--- src/rtl/snn_pkg.sv ---
// Shared defaults and decoder state encoding for the spiking-network output stage.
package snn_pkg;

    localparam int NCLS_DEFAULT    = 8;
    localparam int T_STEPS_DEFAULT = 16;
    localparam int CNT_W_DEFAULT   = 5;

    typedef enum logic [1:0] {
        ST_IDLE  = 2'd0,
        ST_ACCUM = 2'd1,
        ST_SCAN  = 2'd2,
        ST_DONE  = 2'd3
    } dec_state_e;

endpackage

--- src/rtl/spike_counter_bank.sv ---
// Bank of NCLS saturating per-class spike counters with a shared clear and one indexed read port.
module spike_counter_bank #(
    parameter int  NCLS  = 8,
    parameter int  CNT_W = 5,
    localparam int IDX_W = $clog2(NCLS)
) (
    input  logic             clk,
    input  logic             rst,
    input  logic             clr,
    input  logic [NCLS-1:0]  inc,
    input  logic [IDX_W-1:0] rd_idx,
    output logic [CNT_W-1:0] rd_cnt
);

    localparam logic [CNT_W-1:0] CNT_MAX = '1;

    logic [CNT_W-1:0] cnt_all [NCLS];

    generate
        for (genvar gi = 0; gi < NCLS; gi++) begin : g_cnt
            logic [CNT_W-1:0] cnt_q;
            logic [CNT_W-1:0] cnt_d;

            // Holding at the top value keeps a long window from wrapping to a small count.
            always_comb begin
                cnt_d = cnt_q;
                if (clr) begin
                    cnt_d = '0;
                end else if (inc[gi] && (cnt_q != CNT_MAX)) begin
                    cnt_d = cnt_q + CNT_W'(1);
                end
            end

            always_ff @(posedge clk) begin
                if (rst) begin
                    cnt_q <= '0;
                end else begin
                    cnt_q <= cnt_d;
                end
            end

            assign cnt_all[gi] = cnt_q;
        end
    endgenerate

    assign rd_cnt = cnt_all[rd_idx];

endmodule

--- src/rtl/spike_vote_decoder.sv ---
// Rate-coded output decoder: counts spikes per class over a window, then scans for the winner.
// Optional reward output against a latched target label when SNN_REWARD_EN is defined.
module spike_vote_decoder
    import snn_pkg::*;
#(
    parameter int  NCLS    = NCLS_DEFAULT,
    parameter int  T_STEPS = T_STEPS_DEFAULT,
    parameter int  CNT_W   = CNT_W_DEFAULT,
    localparam int IDX_W   = $clog2(NCLS)
) (
    input  logic             clk,
    input  logic             rst,
    input  logic             start,
    input  logic             spk_valid,
    input  logic [NCLS-1:0]  spk,
`ifdef SNN_REWARD_EN
    input  logic [IDX_W-1:0] label,
    output logic             reward_valid,
    output logic             reward,
`endif
    output logic             busy,
    output logic             pred_valid,
    output logic [IDX_W-1:0] pred_class,
    output logic [CNT_W-1:0] pred_count,
    output logic             pred_none
);

    generate
        if (T_STEPS < 1 || T_STEPS > (2 ** CNT_W) - 1) begin : g_bad_t_steps
            $error("spike_vote_decoder: T_STEPS must lie in 1..2^CNT_W-1");
        end
        if (NCLS < 2 || NCLS > 16) begin : g_bad_ncls
            $error("spike_vote_decoder: NCLS must lie in 2..16");
        end
    endgenerate

    localparam logic [CNT_W-1:0] LAST_STEP = CNT_W'(T_STEPS - 1);
    localparam logic [IDX_W-1:0] LAST_IDX  = IDX_W'(NCLS - 1);

    dec_state_e       state_q, state_d;
    logic [CNT_W-1:0] step_q, step_d;
    logic [IDX_W-1:0] scan_q, scan_d;
    logic [IDX_W-1:0] best_idx_q, best_idx_d;
    logic [CNT_W-1:0] best_cnt_q, best_cnt_d;
    logic [IDX_W-1:0] pred_class_q, pred_class_d;
    logic [CNT_W-1:0] pred_count_q, pred_count_d;
    logic             pred_none_q, pred_none_d;

    logic             bank_clr;
    logic [NCLS-1:0]  bank_inc;
    logic [CNT_W-1:0] rd_cnt;
    logic [IDX_W-1:0] cand_idx;
    logic [CNT_W-1:0] cand_cnt;

    spike_counter_bank #(
        .NCLS  (NCLS),
        .CNT_W (CNT_W)
    ) u_bank (
        .clk    (clk),
        .rst    (rst),
        .clr    (bank_clr),
        .inc    (bank_inc),
        .rd_idx (scan_q),
        .rd_cnt (rd_cnt)
    );

    // Strictly-greater replacement makes ties fall to the lowest index.
    always_comb begin
        cand_idx = best_idx_q;
        cand_cnt = best_cnt_q;
        if (rd_cnt > best_cnt_q) begin
            cand_idx = scan_q;
            cand_cnt = rd_cnt;
        end
    end

    always_comb begin
        state_d      = state_q;
        step_d       = step_q;
        scan_d       = scan_q;
        best_idx_d   = best_idx_q;
        best_cnt_d   = best_cnt_q;
        pred_class_d = pred_class_q;
        pred_count_d = pred_count_q;
        pred_none_d  = pred_none_q;
        bank_clr     = 1'b0;
        bank_inc     = '0;

        case (state_q)
            ST_IDLE: begin
                if (start) begin
                    bank_clr = 1'b1;
                    step_d   = '0;
                    state_d  = ST_ACCUM;
                end
            end
            ST_ACCUM: begin
                if (spk_valid) begin
                    bank_inc = spk;
                    step_d   = step_q + CNT_W'(1);
                    if (step_q == LAST_STEP) begin
                        scan_d     = '0;
                        best_idx_d = '0;
                        best_cnt_d = '0;
                        state_d    = ST_SCAN;
                    end
                end
            end
            ST_SCAN: begin
                best_idx_d = cand_idx;
                best_cnt_d = cand_cnt;
                scan_d     = scan_q + IDX_W'(1);
                // Result registers load here so they are already valid in the DONE cycle.
                if (scan_q == LAST_IDX) begin
                    pred_class_d = cand_idx;
                    pred_count_d = cand_cnt;
                    pred_none_d  = (cand_cnt == '0);
                    state_d      = ST_DONE;
                end
            end
            ST_DONE: begin
                state_d = ST_IDLE;
            end
            default: begin
                state_d = ST_IDLE;
            end
        endcase
    end

    always_ff @(posedge clk) begin
        if (rst) begin
            state_q      <= ST_IDLE;
            step_q       <= '0;
            scan_q       <= '0;
            best_idx_q   <= '0;
            best_cnt_q   <= '0;
            pred_class_q <= '0;
            pred_count_q <= '0;
            pred_none_q  <= 1'b0;
        end else begin
            state_q      <= state_d;
            step_q       <= step_d;
            scan_q       <= scan_d;
            best_idx_q   <= best_idx_d;
            best_cnt_q   <= best_cnt_d;
            pred_class_q <= pred_class_d;
            pred_count_q <= pred_count_d;
            pred_none_q  <= pred_none_d;
        end
    end

    assign busy       = (state_q != ST_IDLE);
    assign pred_valid = (state_q == ST_DONE);
    assign pred_class = pred_class_q;
    assign pred_count = pred_count_q;
    assign pred_none  = pred_none_q;

`ifdef SNN_REWARD_EN
    logic [IDX_W-1:0] label_q, label_d;

    always_comb begin
        label_d = label_q;
        if ((state_q == ST_IDLE) && start) begin
            label_d = label;
        end
    end

    always_ff @(posedge clk) begin
        if (rst) begin
            label_q <= '0;
        end else begin
            label_q <= label_d;
        end
    end

    assign reward_valid = (state_q == ST_DONE);
    assign reward       = reward_valid && (pred_class_q == label_q) && !pred_none_q;
`endif

endmodule

--- config.mk ---
export PLATFORM = ihp-sg13g2
export DESIGN_NAME = spike_vote_decoder
export DESIGN_NICKNAME = d
export VERILOG_FILES = /design/src/rtl/snn_pkg.sv /design/src/rtl/spike_counter_bank.sv /design/src/rtl/spike_vote_decoder.sv
export SDC_FILE = /design/constraint.sdc
export NUM_CORES = 1
export LEC_CHECK = 0
export BUFFER_PORTS_ARGS = -buffer_cell sg13g2_buf_2
export CAP_MARGIN = 40
export CORE_MARGIN = 30
export CORE_UTILIZATION = 56
export DETAILED_ROUTE_END_ITERATION = 7
export PLACE_DENSITY = 0.83
export RECOVER_POWER = 100
export SKIP_CTS_REPAIR_TIMING = 1
export SLEW_MARGIN = 25
export SYNTH_ARGS = -nofsm -noshare
export SYNTH_HDL_FRONTEND = slang
export SYNTH_SLANG_ARGS = --single-unit
--- constraint.sdc ---
create_clock -name clk -period 3.9 [get_ports clk]
set_clock_uncertainty 0.1 [all_clocks]
set_input_delay 1.17 -clock clk [delete_from_list [all_inputs] [get_ports clk]]
set_output_delay 1.17 -clock clk [all_outputs]
set_load 0.03 [all_outputs]
* Yosys cells after proc, flatten, opt, wreduce, memory -nomap -nowiden *
Cells that the tools add are included.
Widths: inputs -> output; s select.

cells by class
  $add $sub $neg = 10
  bitwise gates (word level) = 1
  shifts and indexed selects = 0
  multiply operators = 0
  magnitude comparators = 2
  divide/modulo/power cells = 0
  equal/unequal tests = 17
  muxes and demuxes = 24
  reductions and logical operators = 18

operators with widths
  operator             number
  $add 5x1->5 const B  9
  $ne 5x5->1 const B   8
  $mux 5               7
  $pmux 5 s2           2
  $mux 8               2
  $bmux 5 s3           1
  $pmux 3 s2           2
  $mux 3               3
  $logic_and 1x1->1    8
  $mux 2               4
  $ne 2x2->1 const B   4
  $pmux 2 s4           1
  $reduce_and 3->1     2
  $reduce_bool 2->1    3
  $eq 5x4->1 const B   1
  $gt 5x5->1           1
  $logic_not 5->1      1
  $eq 2x2->1 const B   2
  $ge 4x4->1 const B   1
  $not 3->4            1
  $reduce_and 4->1     1
  $add 3x1->3 const B  1
  $eq 3x3->1 const B   1
  $eq 2x1->1 const B   1
  4 further kinds      5

storage, ports and cells
  memories = 0
  logic and storage cells = 88
  ROM bits = 0
  register bits = 67
  input bits = 12
  memory bits (writable) = 0
  bits in latches = 0
  output and inout bits = 11

* Logic depth before layout (Yosys ltp) *
Gate-level depths: netlist (run 1).

  depth in word-level cells = 7
  depth in mapped cells = 11
  gate-level depth less buffers = 7

* Hierarchy *
A second synthesis (run 1) with hierarchy kept.

unflattened totals
  cells, all modules = 422
  area, all modules = 6,912.8 um^2

modules (own cells, without submodules)
  module              times used  cells each  seq. area each (um^2)  area each (um^2)
  spike_counter_bank  1           230         1,959.6                4,022.5
  spike_vote_decoder  1           192         1,322.7                2,890.2

* Worst setup path before layout (run 1) *
Ideal clock, no wire load.

  path type = input-to-reg
  start point = input port spk_valid
  end point = register best_cnt_q[0]
  arrival time = 2,052 ps
  data required time = 3,673 ps
  setup slack = 1,622 ps
  setup time = 127 ps
  cell stages on the path = 8
  path buffers = 1
  cells stage by stage = and2_1 nand4_1 or3_1 nor2b_1 a21o_1 buf_1 o21ai_1 a21oi_1

between the ends
  longest elaborated chain between the ends = 2

ends and longest elaborated chain
  element                            line                       text
  from (decl)                        spike_vote_decoder.sv:14   input logic spk_valid,
  $ne 2x2->1 (no source line)        --
  $reduce_and 3->1 (no source line)  --
  to (signal assigned)               spike_vote_decoder.sv:145  best_cnt_q <= best_cnt_d;
  to (decl)                          spike_vote_decoder.sv:44   logic [CNT_W-1:0] best_cnt_q, best_cnt_d;

No other way between the ends.
A chain may end at the register's enable or synchronous reset.

* Final worst setup path (run 1) *
  start point = register scan_q[0]
  end point = register pred_class_q[1], in the netlist pred_class[1]

between the ends
  longest elaborated chain between the ends = 6
  elaborated cells between the ends (all ways) = 8
  classes of those cells = 1 x order compare; 1 x eq/ne; 4 x mux; 1 x bitwise; 1 x reduce/logical

ends and longest elaborated chain
  element                                     line                       text
  from (decl)                                 spike_vote_decoder.sv:42   logic [IDX_W-1:0] scan_q, scan_d;
  from (signal assigned)                      spike_vote_decoder.sv:143  scan_q <= scan_d;
  $not 3->4 (not written as such)             spike_counter_bank.sv:46   assign rd_cnt = cnt_all[rd_idx];
  $bmux 5 s3                                  spike_counter_bank.sv:46
  $mux 5 (not written as such) (2 in series)  spike_counter_bank.sv:46
  $gt 5x5->1                                  spike_vote_decoder.sv:71   if (rd_cnt > best_cnt_q) begin
  $mux 3                                      spike_vote_decoder.sv:71
  to (signal assigned)                        spike_vote_decoder.sv:146  pred_class_q <= pred_class_d;
  to (decl)                                   spike_vote_decoder.sv:45   logic [IDX_W-1:0] pred_class_q, pred_class_d;

Parallel ways exist; a longest one is shown, timed or not. The select of a mux whose other input is x is not followed.

==> results.toml, run 1 <==
[floorplan]
core_um2 = 12900
die_y_um = 174
start_util_pct = 56.5
fp-row-count = 30
tap_cells = 0
die_area_um2 = 30300
die_w_um = 174
io_pins = 23

[placement]
place_worst_setup_slack_ns = 1.26
hpwl_um = 9400
place_inst = 506
routabilityCongestion = 0.488
io_buffers = 22

[layout]
fin_nets = 537
instances_no_fill = 536
diodes = 0
drive_gt1_share_pct = 6.53
fillCellCount = 692
fin_util_pct = 62.2
multi_input_area_um2 = 3360
seq_area_um2 = 3280
syn2layout_area_growth_pct = 10.1

[worst_setup_path]
crit_type = "flop to flop"
cp_data_required_time_ns = 3.99
cp.arrival_ns = 2.56
crit_path_max_fanout = 7
startpoint = "scan_q[0]"
crit_path_start_kind = "flop"
reg2reg_from = "scan_q[0]"
worst_setup_path_end_kind = "flop"

[timing]
hold_viol = 0
rsz0062_at_grt = "no"
drv_fanout = 1
worst_pin_slew_ns = 0.629
max_freq_ghz = 0.404
post-route-period-util_pct = 63.4
slew_viol_final = 0
fin_ws_ns = 1.43
finalSetupViolations = 0
slew_headroom_pct = 74.9
fin_crit_ns = 2.47
fin_setup_tns_ns = 0

[route]
firstDrtPassIters = 4
vias_per_cell = 6.28
drt_iter0_markers = 267
drc_errors = 0
antenna_left = 0
post_drt_wl_per_cell_um = 23.2
drt_wl_total_um = 12500
vias = 3368

[clock_network]
htreeDepth = 4
clk_root_buffer_cell = "buf_4"
cts.reportedPaths.clkPinSlew_ns = 0.03
cts_max_path_buffers = 2
cts_tree = "done"
numCtsBuffers = 17
cts.sinks = 67
worstSkewPairLatency_ns = 0.33

[run]
maxCapViolations = 0

[outcome]
status = "finished, violations left"
violations = "max-fanout violations"

[worst_hold_path]
min_from = "step_q[3]"
hp-class = "flop to flop"

[synthesis]
yosys-top-cells-area = "dfrbpq_1 45%, mux4_1 5.2%, a21oi_1 4.9%, o21ai_1 4.6%, nor2_1 4.1%"
synth_ff_type = "dfrbpq_1"
synth.distinct_cells = 38
netlist_area_um2 = 7290
synth.most_common_cell = "dfrbpq_1"
synth_cells = 440
synth_common_cells = "67 x dfrbpq_1, 41 x nor2_1, 39 x a21oi_1, 37 x o21ai_1, 29 x nand3_1"
synth_top_area_share_pct = 45.0
yosysTopAreaCell = "dfrbpq_1"
synth.avg_cell_area_um2 = 16.6
ys_seq_area_share_pct = 45.0
ys_ff_latch = 67
ys_warn_count = 1

[power]
leakagePower_uw = 0.330
cellPowerDensity_nw_per_um2 = 186
ir_worst_vdd_v = 0.00190

[global_route]
grt_pass1_wl_um = 20300
grt_max_degree = 17
antenna_found_initial = 0
grt_pass1_vias = 3285
grt-ovfl-total = 0
track_usage_pct = 5.66
-- final timing paths --
check / to / slack, ns / depth (start not counted)
min reg2reg: step_q[3] / 0.19 / 2
max: pred_class[1] / 1.43 / 9
max reg2reg: pred_class[1] / 1.43 / 9
min: step_q[3] / 0.19 / 2
-- per-layer routing --
layer / part of all wire (%) / track usage [%] / vias up / routed length [µm]
Metal3: 41 / 8.10 / 129 / 5100
Metal1: - / - / 1744 / -
Metal4: 5.2 / 0.116 / 0 / 644
Metal2: 54 / 15.3 / 1495 / 6710
Metal5: 0 / 0 / - / 0
-- through the flow --
stage,hold WS (ns),total power (µW),instance area [µm²]
3_5_place_dp,0.188,982,7620
2_1_floorplan,0.169,971,7770
5_1_grt,0.224,1540,8030
4_1_cts,0.197,1510,8080
3_3_place_gp,0.188,981,7620
6_report,0.194,1500,8030
-- kinds of logic after synthesis --
| group | synth area share (%) |
|---|---|
| AND/OR/NAND/NOR | 27.4 |
| buffers and inverters | 8.41 |
| flip-flops | 45.0 |
| AO/OA/AOI/OAI | 11.5 |
| other | 0.0996 |
| XOR/XNOR | 0.796 |
| multiplexers | 6.79 |
-- power by group --
group / internal, µW / switching, µW
logic: 9.31 / 26.7
registers: 934 / 2.95
clock network: 319 / 205
-- critical path: stages, from the launching register on --
cell      delay [ns]
dfrbpq_1        0.29
buf_1           0.34
mux4_1          0.27
mux2_1          0.16
a22oi_1         0.14
or2_1           0.13
a221oi_1        0.38
buf_1           0.24
nor2_1          0.12
a221oi_1        0.15
-- flip-flops by register name, summed over array words and instances, names as in the netlist --
register	count
best_idx_q	3
pred_class	3
pred_none	1
scan_q	3
u_bank.g_cnt.cnt_q	40
best_cnt_q	5
state_q	2
pred_count	5
step_q	5
-- cells in the final DEF, fill, tap and decap left out, types with 6 or more instances in the layout --
master	instances
buf_8	16
a221oi_1	6
and3_1	15
nor2b_1	8
buf_1	38
and2_1	12
inv_1	28
mux4_1	10
and4_1	14
tiehi	67
buf_2	8
nand4_1	10
nor3_1	21
nand3b_1	6
o21ai_1	37
dfrbpq_1	67
nand3_1	29
nor2_1	42
a21oi_1	39
nand2_1	22
nor4_1	7
-- layout make-up --
class / count / share of cell area [%]
Sequential cell: 67 / 40.9
Tie cell: 67 / 6.06
Clock buffer: 17 / 4.88
Multi-Input combinational cell: 310 / 41.9
Inverter: 16 / 1.11
Timing Repair Buffer: 46 / 4.34
Clock inverter: 13 / 0.881
Power figures use the tool's default switching activity.
==> run 2, diff against run 1 <==
--- a/config.mk
+++ b/config.mk
@@ -8,9 +8,9 @@
 export BUFFER_PORTS_ARGS = -buffer_cell sg13g2_buf_2
 export CAP_MARGIN = 40
 export CORE_MARGIN = 30
-export CORE_UTILIZATION = 56
+export CORE_UTILIZATION = 55
 export DETAILED_ROUTE_END_ITERATION = 7
-export PLACE_DENSITY = 0.83
+export PLACE_DENSITY = 0.85
 export RECOVER_POWER = 100
 export SKIP_CTS_REPAIR_TIMING = 1
 export SLEW_MARGIN = 25
==> constraint.sdc (replaced) <==
create_clock -name clk -period 2.2 [get_ports clk]
set_clock_uncertainty 0.1 [all_clocks]
set_input_delay 0.66 -clock clk [delete_from_list [all_inputs] [get_ports clk]]
set_output_delay 0.66 -clock clk [all_outputs]
set_load 0.03 [all_outputs]
==> results.toml, run 2 (same netlist as run 1, synthesis figures left out) <==
[layout]
fin_nets = 544
regMostFlops = "u_bank.g_cnt.cnt_q"
multi_input_area_um2 = 3370
fin_util_pct = 62.3
seq_area_um2 = 3280
diodes = 0
largest_reg_flops = 40
most-common-layout-cells = "67 x dfrbpq_1, 67 x tiehi, 43 x buf_1, 42 x nor2_1, 39 x a21oi_1"
finalInstanceArea_um2 = 8110
syn2layout_area_growth_pct = 11.2
drive_gt1_share_pct = 7.00
fillCellCount = 678

[floorplan]
core_um2 = 13000
io_pins = 23
fp-row-count = 30
tap_cells = 0
start_util_pct = 56.0
die_w_um = 175
die_area_um2 = 30700
die_y_um = 175

[run]
maxCapViolations = 0

[clock_network]
numCtsBuffers = 17
cts.sinks = 67
cts.reportedPaths.clkPinSlew_ns = 0.03
clk_root_buffer_cell = "buf_4"
htreeDepth = 4
worstSkewPairLatency_ns = 0.34
cts_max_path_buffers = 2
cts_tree = "done"

[worst_setup_path]
slowest_delay_ns = 0.30
rr_endpoint = "pred_class[1]"
crit_path_start_kind = "flop"
startpoint = "scan_q[1]"
cp_data_required_time_ns = 2.30
r2r_cells = 9
path_cells = "buf_1 -> mux4_1 -> mux2_1 -> or2_1 -> nand2_1 -> a221oi_1 -> buf_1 -> nor2_1 -> a221oi_1"
crit_path_max_fanout = 8
cp.arrival_ns = 2.08
crit_type = "flop to flop"
worst_setup_path_end_kind = "flop"
reg2reg_from = "scan_q[1]"
rrSetupSlack_ns = 0.22
cpMaxStageDelayCell = "dfrbpq_1"

[power]
p_total_uw = 2650
p_comb_share_pct = 2.5
swShare_pct = 15.5
seqPwrFrac_pct = 62.7
clkPwrFrac_pct = 34.9
leakagePower_uw = 0.339
ir_worst_vdd_v = 0.00628
switching_power_uw = 410
cellPowerDensity_nw_per_um2 = 327
cell_internal_pwr_uw = 2240

[timing]
rsz0062_at_grt = "no"
hold_viol = 0
fin_setup_tns_ns = 0
worst_pin_slew_ns = 0.324
post-route-period-util_pct = 90.2
drv_fanout = 1
slew_headroom_pct = 87.1
fin_crit_ns = 1.98
max_freq_ghz = 0.504
fin_hold_ws_ns = 0.202
slew_viol_final = 0
finalSetupViolations = 0

[worst_hold_path]
hold_depth = 2
hp-class = "flop to flop"
min_from = "step_q[3]"
holdPathEnd = "step_q[3]"

[route]
metal2Wirelength_um = 6620
post_drt_wl_per_cell_um = 21.9
wl_metal3_um = 4790
drt_iter0_markers = 233
dr_wl_metal4_um = 437
vias = 3271
drt_wl_total_um = 11900
drc_errors = 0
vias_per_cell = 6.02
firstDrtPassIters = 4
antenna_left = 0

[global_route]
grt_pass1_vias = 3144
antenna_found_initial = 0
grt_pass1_wl_um = 19100
grt_max_degree = 17
grt-ovfl-total = 0
track_usage_pct = 5.30

[placement]
io_buffers = 22
hpwl_um = 9030
routabilityCongestion = 0.487
postPlaceCellArea_um2 = 7710

[outcome]
violations = "max-fanout violations"
status = "finished, violations left"
run 2: changes by cell type in the layout (fill, tap and decap cells not counted), sizes merged:
cell and change:
buf +7
run 2: worst max path at each step:
stage | endpoint | slack, ns | cells after the start
floorplan | best_cnt_q[0] | 0.43 | 8
CTS | best_idx_q[1] | 0.27 | 9
global placement | u_bank.g_cnt[2].cnt_q[3] | 0.17 | 10
finish | pred_class[1] | 0.22 | 9
global route | pred_class[0] | 0.10 | 9
detailed placement | u_bank.g_cnt[1].cnt_q[3] | 0.14 | 10
run 2: final cells by class:
type                    instances  area share, %
flip-flops and latches         67           40.5
tie cells                      67           6.00
clock buffers                  17           4.83
inverters                      16           1.10
multi-input cells             310           41.6
repair buffers                 53           5.15
clock inverters                13          0.873
run 2: power groups by stage:
stage / Combinational (µW) / Clock, µW / Sequential (µW)
5_1_grt: 73.8 / 993 / 1660
3_5_place_dp: 66.1 / 0 / 1680
6_report: 65.0 / 923 / 1660
3_3_place_gp: 64.8 / 0 / 1680
2_1_floorplan: 45.7 / 0 / 1680
4_1_cts: 66.1 / 946 / 1660
run 2: through the flow:
stage,worst slack (ns),instances
final,0.215,543
after CTS,0.272,543
after global placement,0.175,513
after floorplan,0.432,506
after detailed placement,0.144,513
after global routing,0.104,543
run 2: routing by layer:
metal   global-route usage (%)  share of wire, %  up-vias
Metal1                       -                 -     1757
Metal2                    13.9                56     1424
Metal3                    7.92                40       86
Metal4                  0.0433               3.7        4
Metal5                       0              0.19        -
run 2: worst max-delay path, delay by kind of cell (launching register included):
kind            cells  cell delay, ns
buf+inv             2            0.41
simple gates        3            0.37
compound gates      2            0.34
mux                 2            0.32
flops               1            0.30
==> run 3, diff against run 2 <==
--- a/config.mk
+++ b/config.mk
@@ -9,8 +9,9 @@
 export CAP_MARGIN = 40
 export CORE_MARGIN = 30
 export CORE_UTILIZATION = 55
+export CTS_CLUSTER_DIAMETER = 50
 export DETAILED_ROUTE_END_ITERATION = 7
-export PLACE_DENSITY = 0.85
+export PLACE_DENSITY = 0.89
 export RECOVER_POWER = 100
 export SKIP_CTS_REPAIR_TIMING = 1
 export SLEW_MARGIN = 25
==> results.toml, run 3 (same netlist as run 1, synthesis figures left out) <==
[power]
cell_internal_pwr_uw = 2240
ir_worst_vdd_v = 0.00423
seqPwrFrac_pct = 62.5
leakagePower_uw = 0.341
cellPowerDensity_nw_per_um2 = 328
switching_power_uw = 416
clkPwrFrac_pct = 34.9
p_comb_share_pct = 2.6
swShare_pct = 15.7

[route]
firstDrtPassIters = 4
drc_errors = 0
metal2Wirelength_um = 6670
vias_per_cell = 6.31
vias = 3447
drt_iter0_markers = 256
post_drt_wl_per_cell_um = 22.6
antenna_left = 0
dr_wl_metal4_um = 554
drt_wl_total_um = 12300
wl_metal3_um = 5120

[clock_network]
htreeDepth = 4
clk_root_buffer_cell = "buf_4"
cts_tree = "done"
cts_max_path_buffers = 2
worstSkewPairLatency_ns = 0.34
cts.sinks = 67
cts.reportedPaths.clkPinSlew_ns = 0.03
numCtsBuffers = 17

[placement]
place_worst_setup_slack_ns = 0.143
hpwl_um = 9290
postPlaceCellArea_um2 = 7690
routabilityCongestion = 0.490
io_buffers = 22

[timing]
slew_viol_final = 0
hold_viol = 0
finalSetupViolations = 0
rsz0062_at_grt = "no"
drv_fanout = 1
fin_setup_tns_ns = 0
post-route-period-util_pct = 93.3
slew_headroom_pct = 82.3
fin_crit_ns = 2.05
worst_pin_slew_ns = 0.444
fin_ws_ns = 0.147
fin_hold_ws_ns = 0.202
max_freq_ghz = 0.487

[layout]
fin_nets = 547
most-common-layout-cells = "67 x dfrbpq_1, 67 x tiehi, 44 x buf_1, 42 x nor2_1, 39 x a21oi_1"
diodes = 0
finalInstanceArea_um2 = 8110
syn2layout_area_growth_pct = 11.2
regMostFlops = "u_bank.g_cnt.cnt_q"
drive_gt1_share_pct = 7.33
fin_util_pct = 62.3
largest_reg_flops = 40

[worst_setup_path]
cp.arrival_ns = 2.16
crit_type = "flop to flop"
rrSetupSlack_ns = 0.15
worst_setup_path_end_kind = "flop"
crit_path_start_kind = "flop"
crit_path_max_fanout = 7
cp_data_required_time_ns = 2.31

[floorplan]
tap_cells = 0
fp-row-count = 30
io_pins = 23
die_w_um = 175
die_area_um2 = 30700
start_util_pct = 56.0
core_um2 = 13000
die_y_um = 175

[global_route]
grt_pass1_vias = 3180
metal3_usage_pct = 7.91
grt_pass1_wl_um = 19600
track_usage_pct = 5.44
top_usage_layer = "Metal2"
antenna_found_initial = 0
use_metal2_pct = 14.6
metal4_usage_pct = 0
grt-ovfl-total = 0
grt_max_degree = 17

[outcome]
status = "finished, violations left"
violations = "max-fanout violations"

[run]
maxCapViolations = 0

[worst_hold_path]
hp-class = "flop to flop"
[run 3: layer usage]
metal	part of all wire, %	up-vias
Metal5	0	-
Metal4	4.5	0
Metal3	41	117
Metal2	54	1564
Metal1	-	1766
[run 3: final cells by class]
| cell class | instances | area [µm²] |
|---|---|---|
| fillers | 663 | 4900 |
| clock buffers | 17 | 392 |
| inverters | 16 | 88.9 |
| repair buffers | 56 | 428 |
| tie cells | 67 | 486 |
| clock inverters | 13 | 70.8 |
| flip-flops and latches | 67 | 3280 |
| multi-input cells | 310 | 3360 |
[run 3: final timing paths]
| path | from | to | depth (start not counted) |
|---|---|---|---|
| hold / removal | pred_count[3] | pred_count[3] | 2 |
| setup reg to reg | scan_q[1] | best_idx_q[1] | 9 |
| setup / recovery | scan_q[1] | best_idx_q[1] | 9 |
| hold reg to reg | pred_count[3] | pred_count[3] | 2 |
[run 3: metrics by stage]
stage	cells	total power [µW]
3_3_place_gp	516	1740
6_report	546	2660
3_5_place_dp	516	1740
2_1_floorplan	506	1720
4_1_cts	546	2680
5_1_grt	546	2740
[run 3: worst max-delay path, cell delays in order, from the launching register on]
cell and delay, ns:
dfrbpq_1 0.29, buf_1 0.20, mux4_1 0.13, mux2_2 0.14, a22oi_1 0.13, or2_1 0.14
a221oi_1 0.39, buf_1 0.23, o21ai_1 0.11, a21oi_1 0.08
[run 3: power by group through the flow]
stage	clock [µW]	combinational (µW)	sequential [µW]
2_1_floorplan	0	45.7	1680
3_3_place_gp	0	64.5	1680
3_5_place_dp	0	66.4	1680
4_1_cts	948	67.0	1660
5_1_grt	998	77.3	1660
6_report	928	68.7	1660
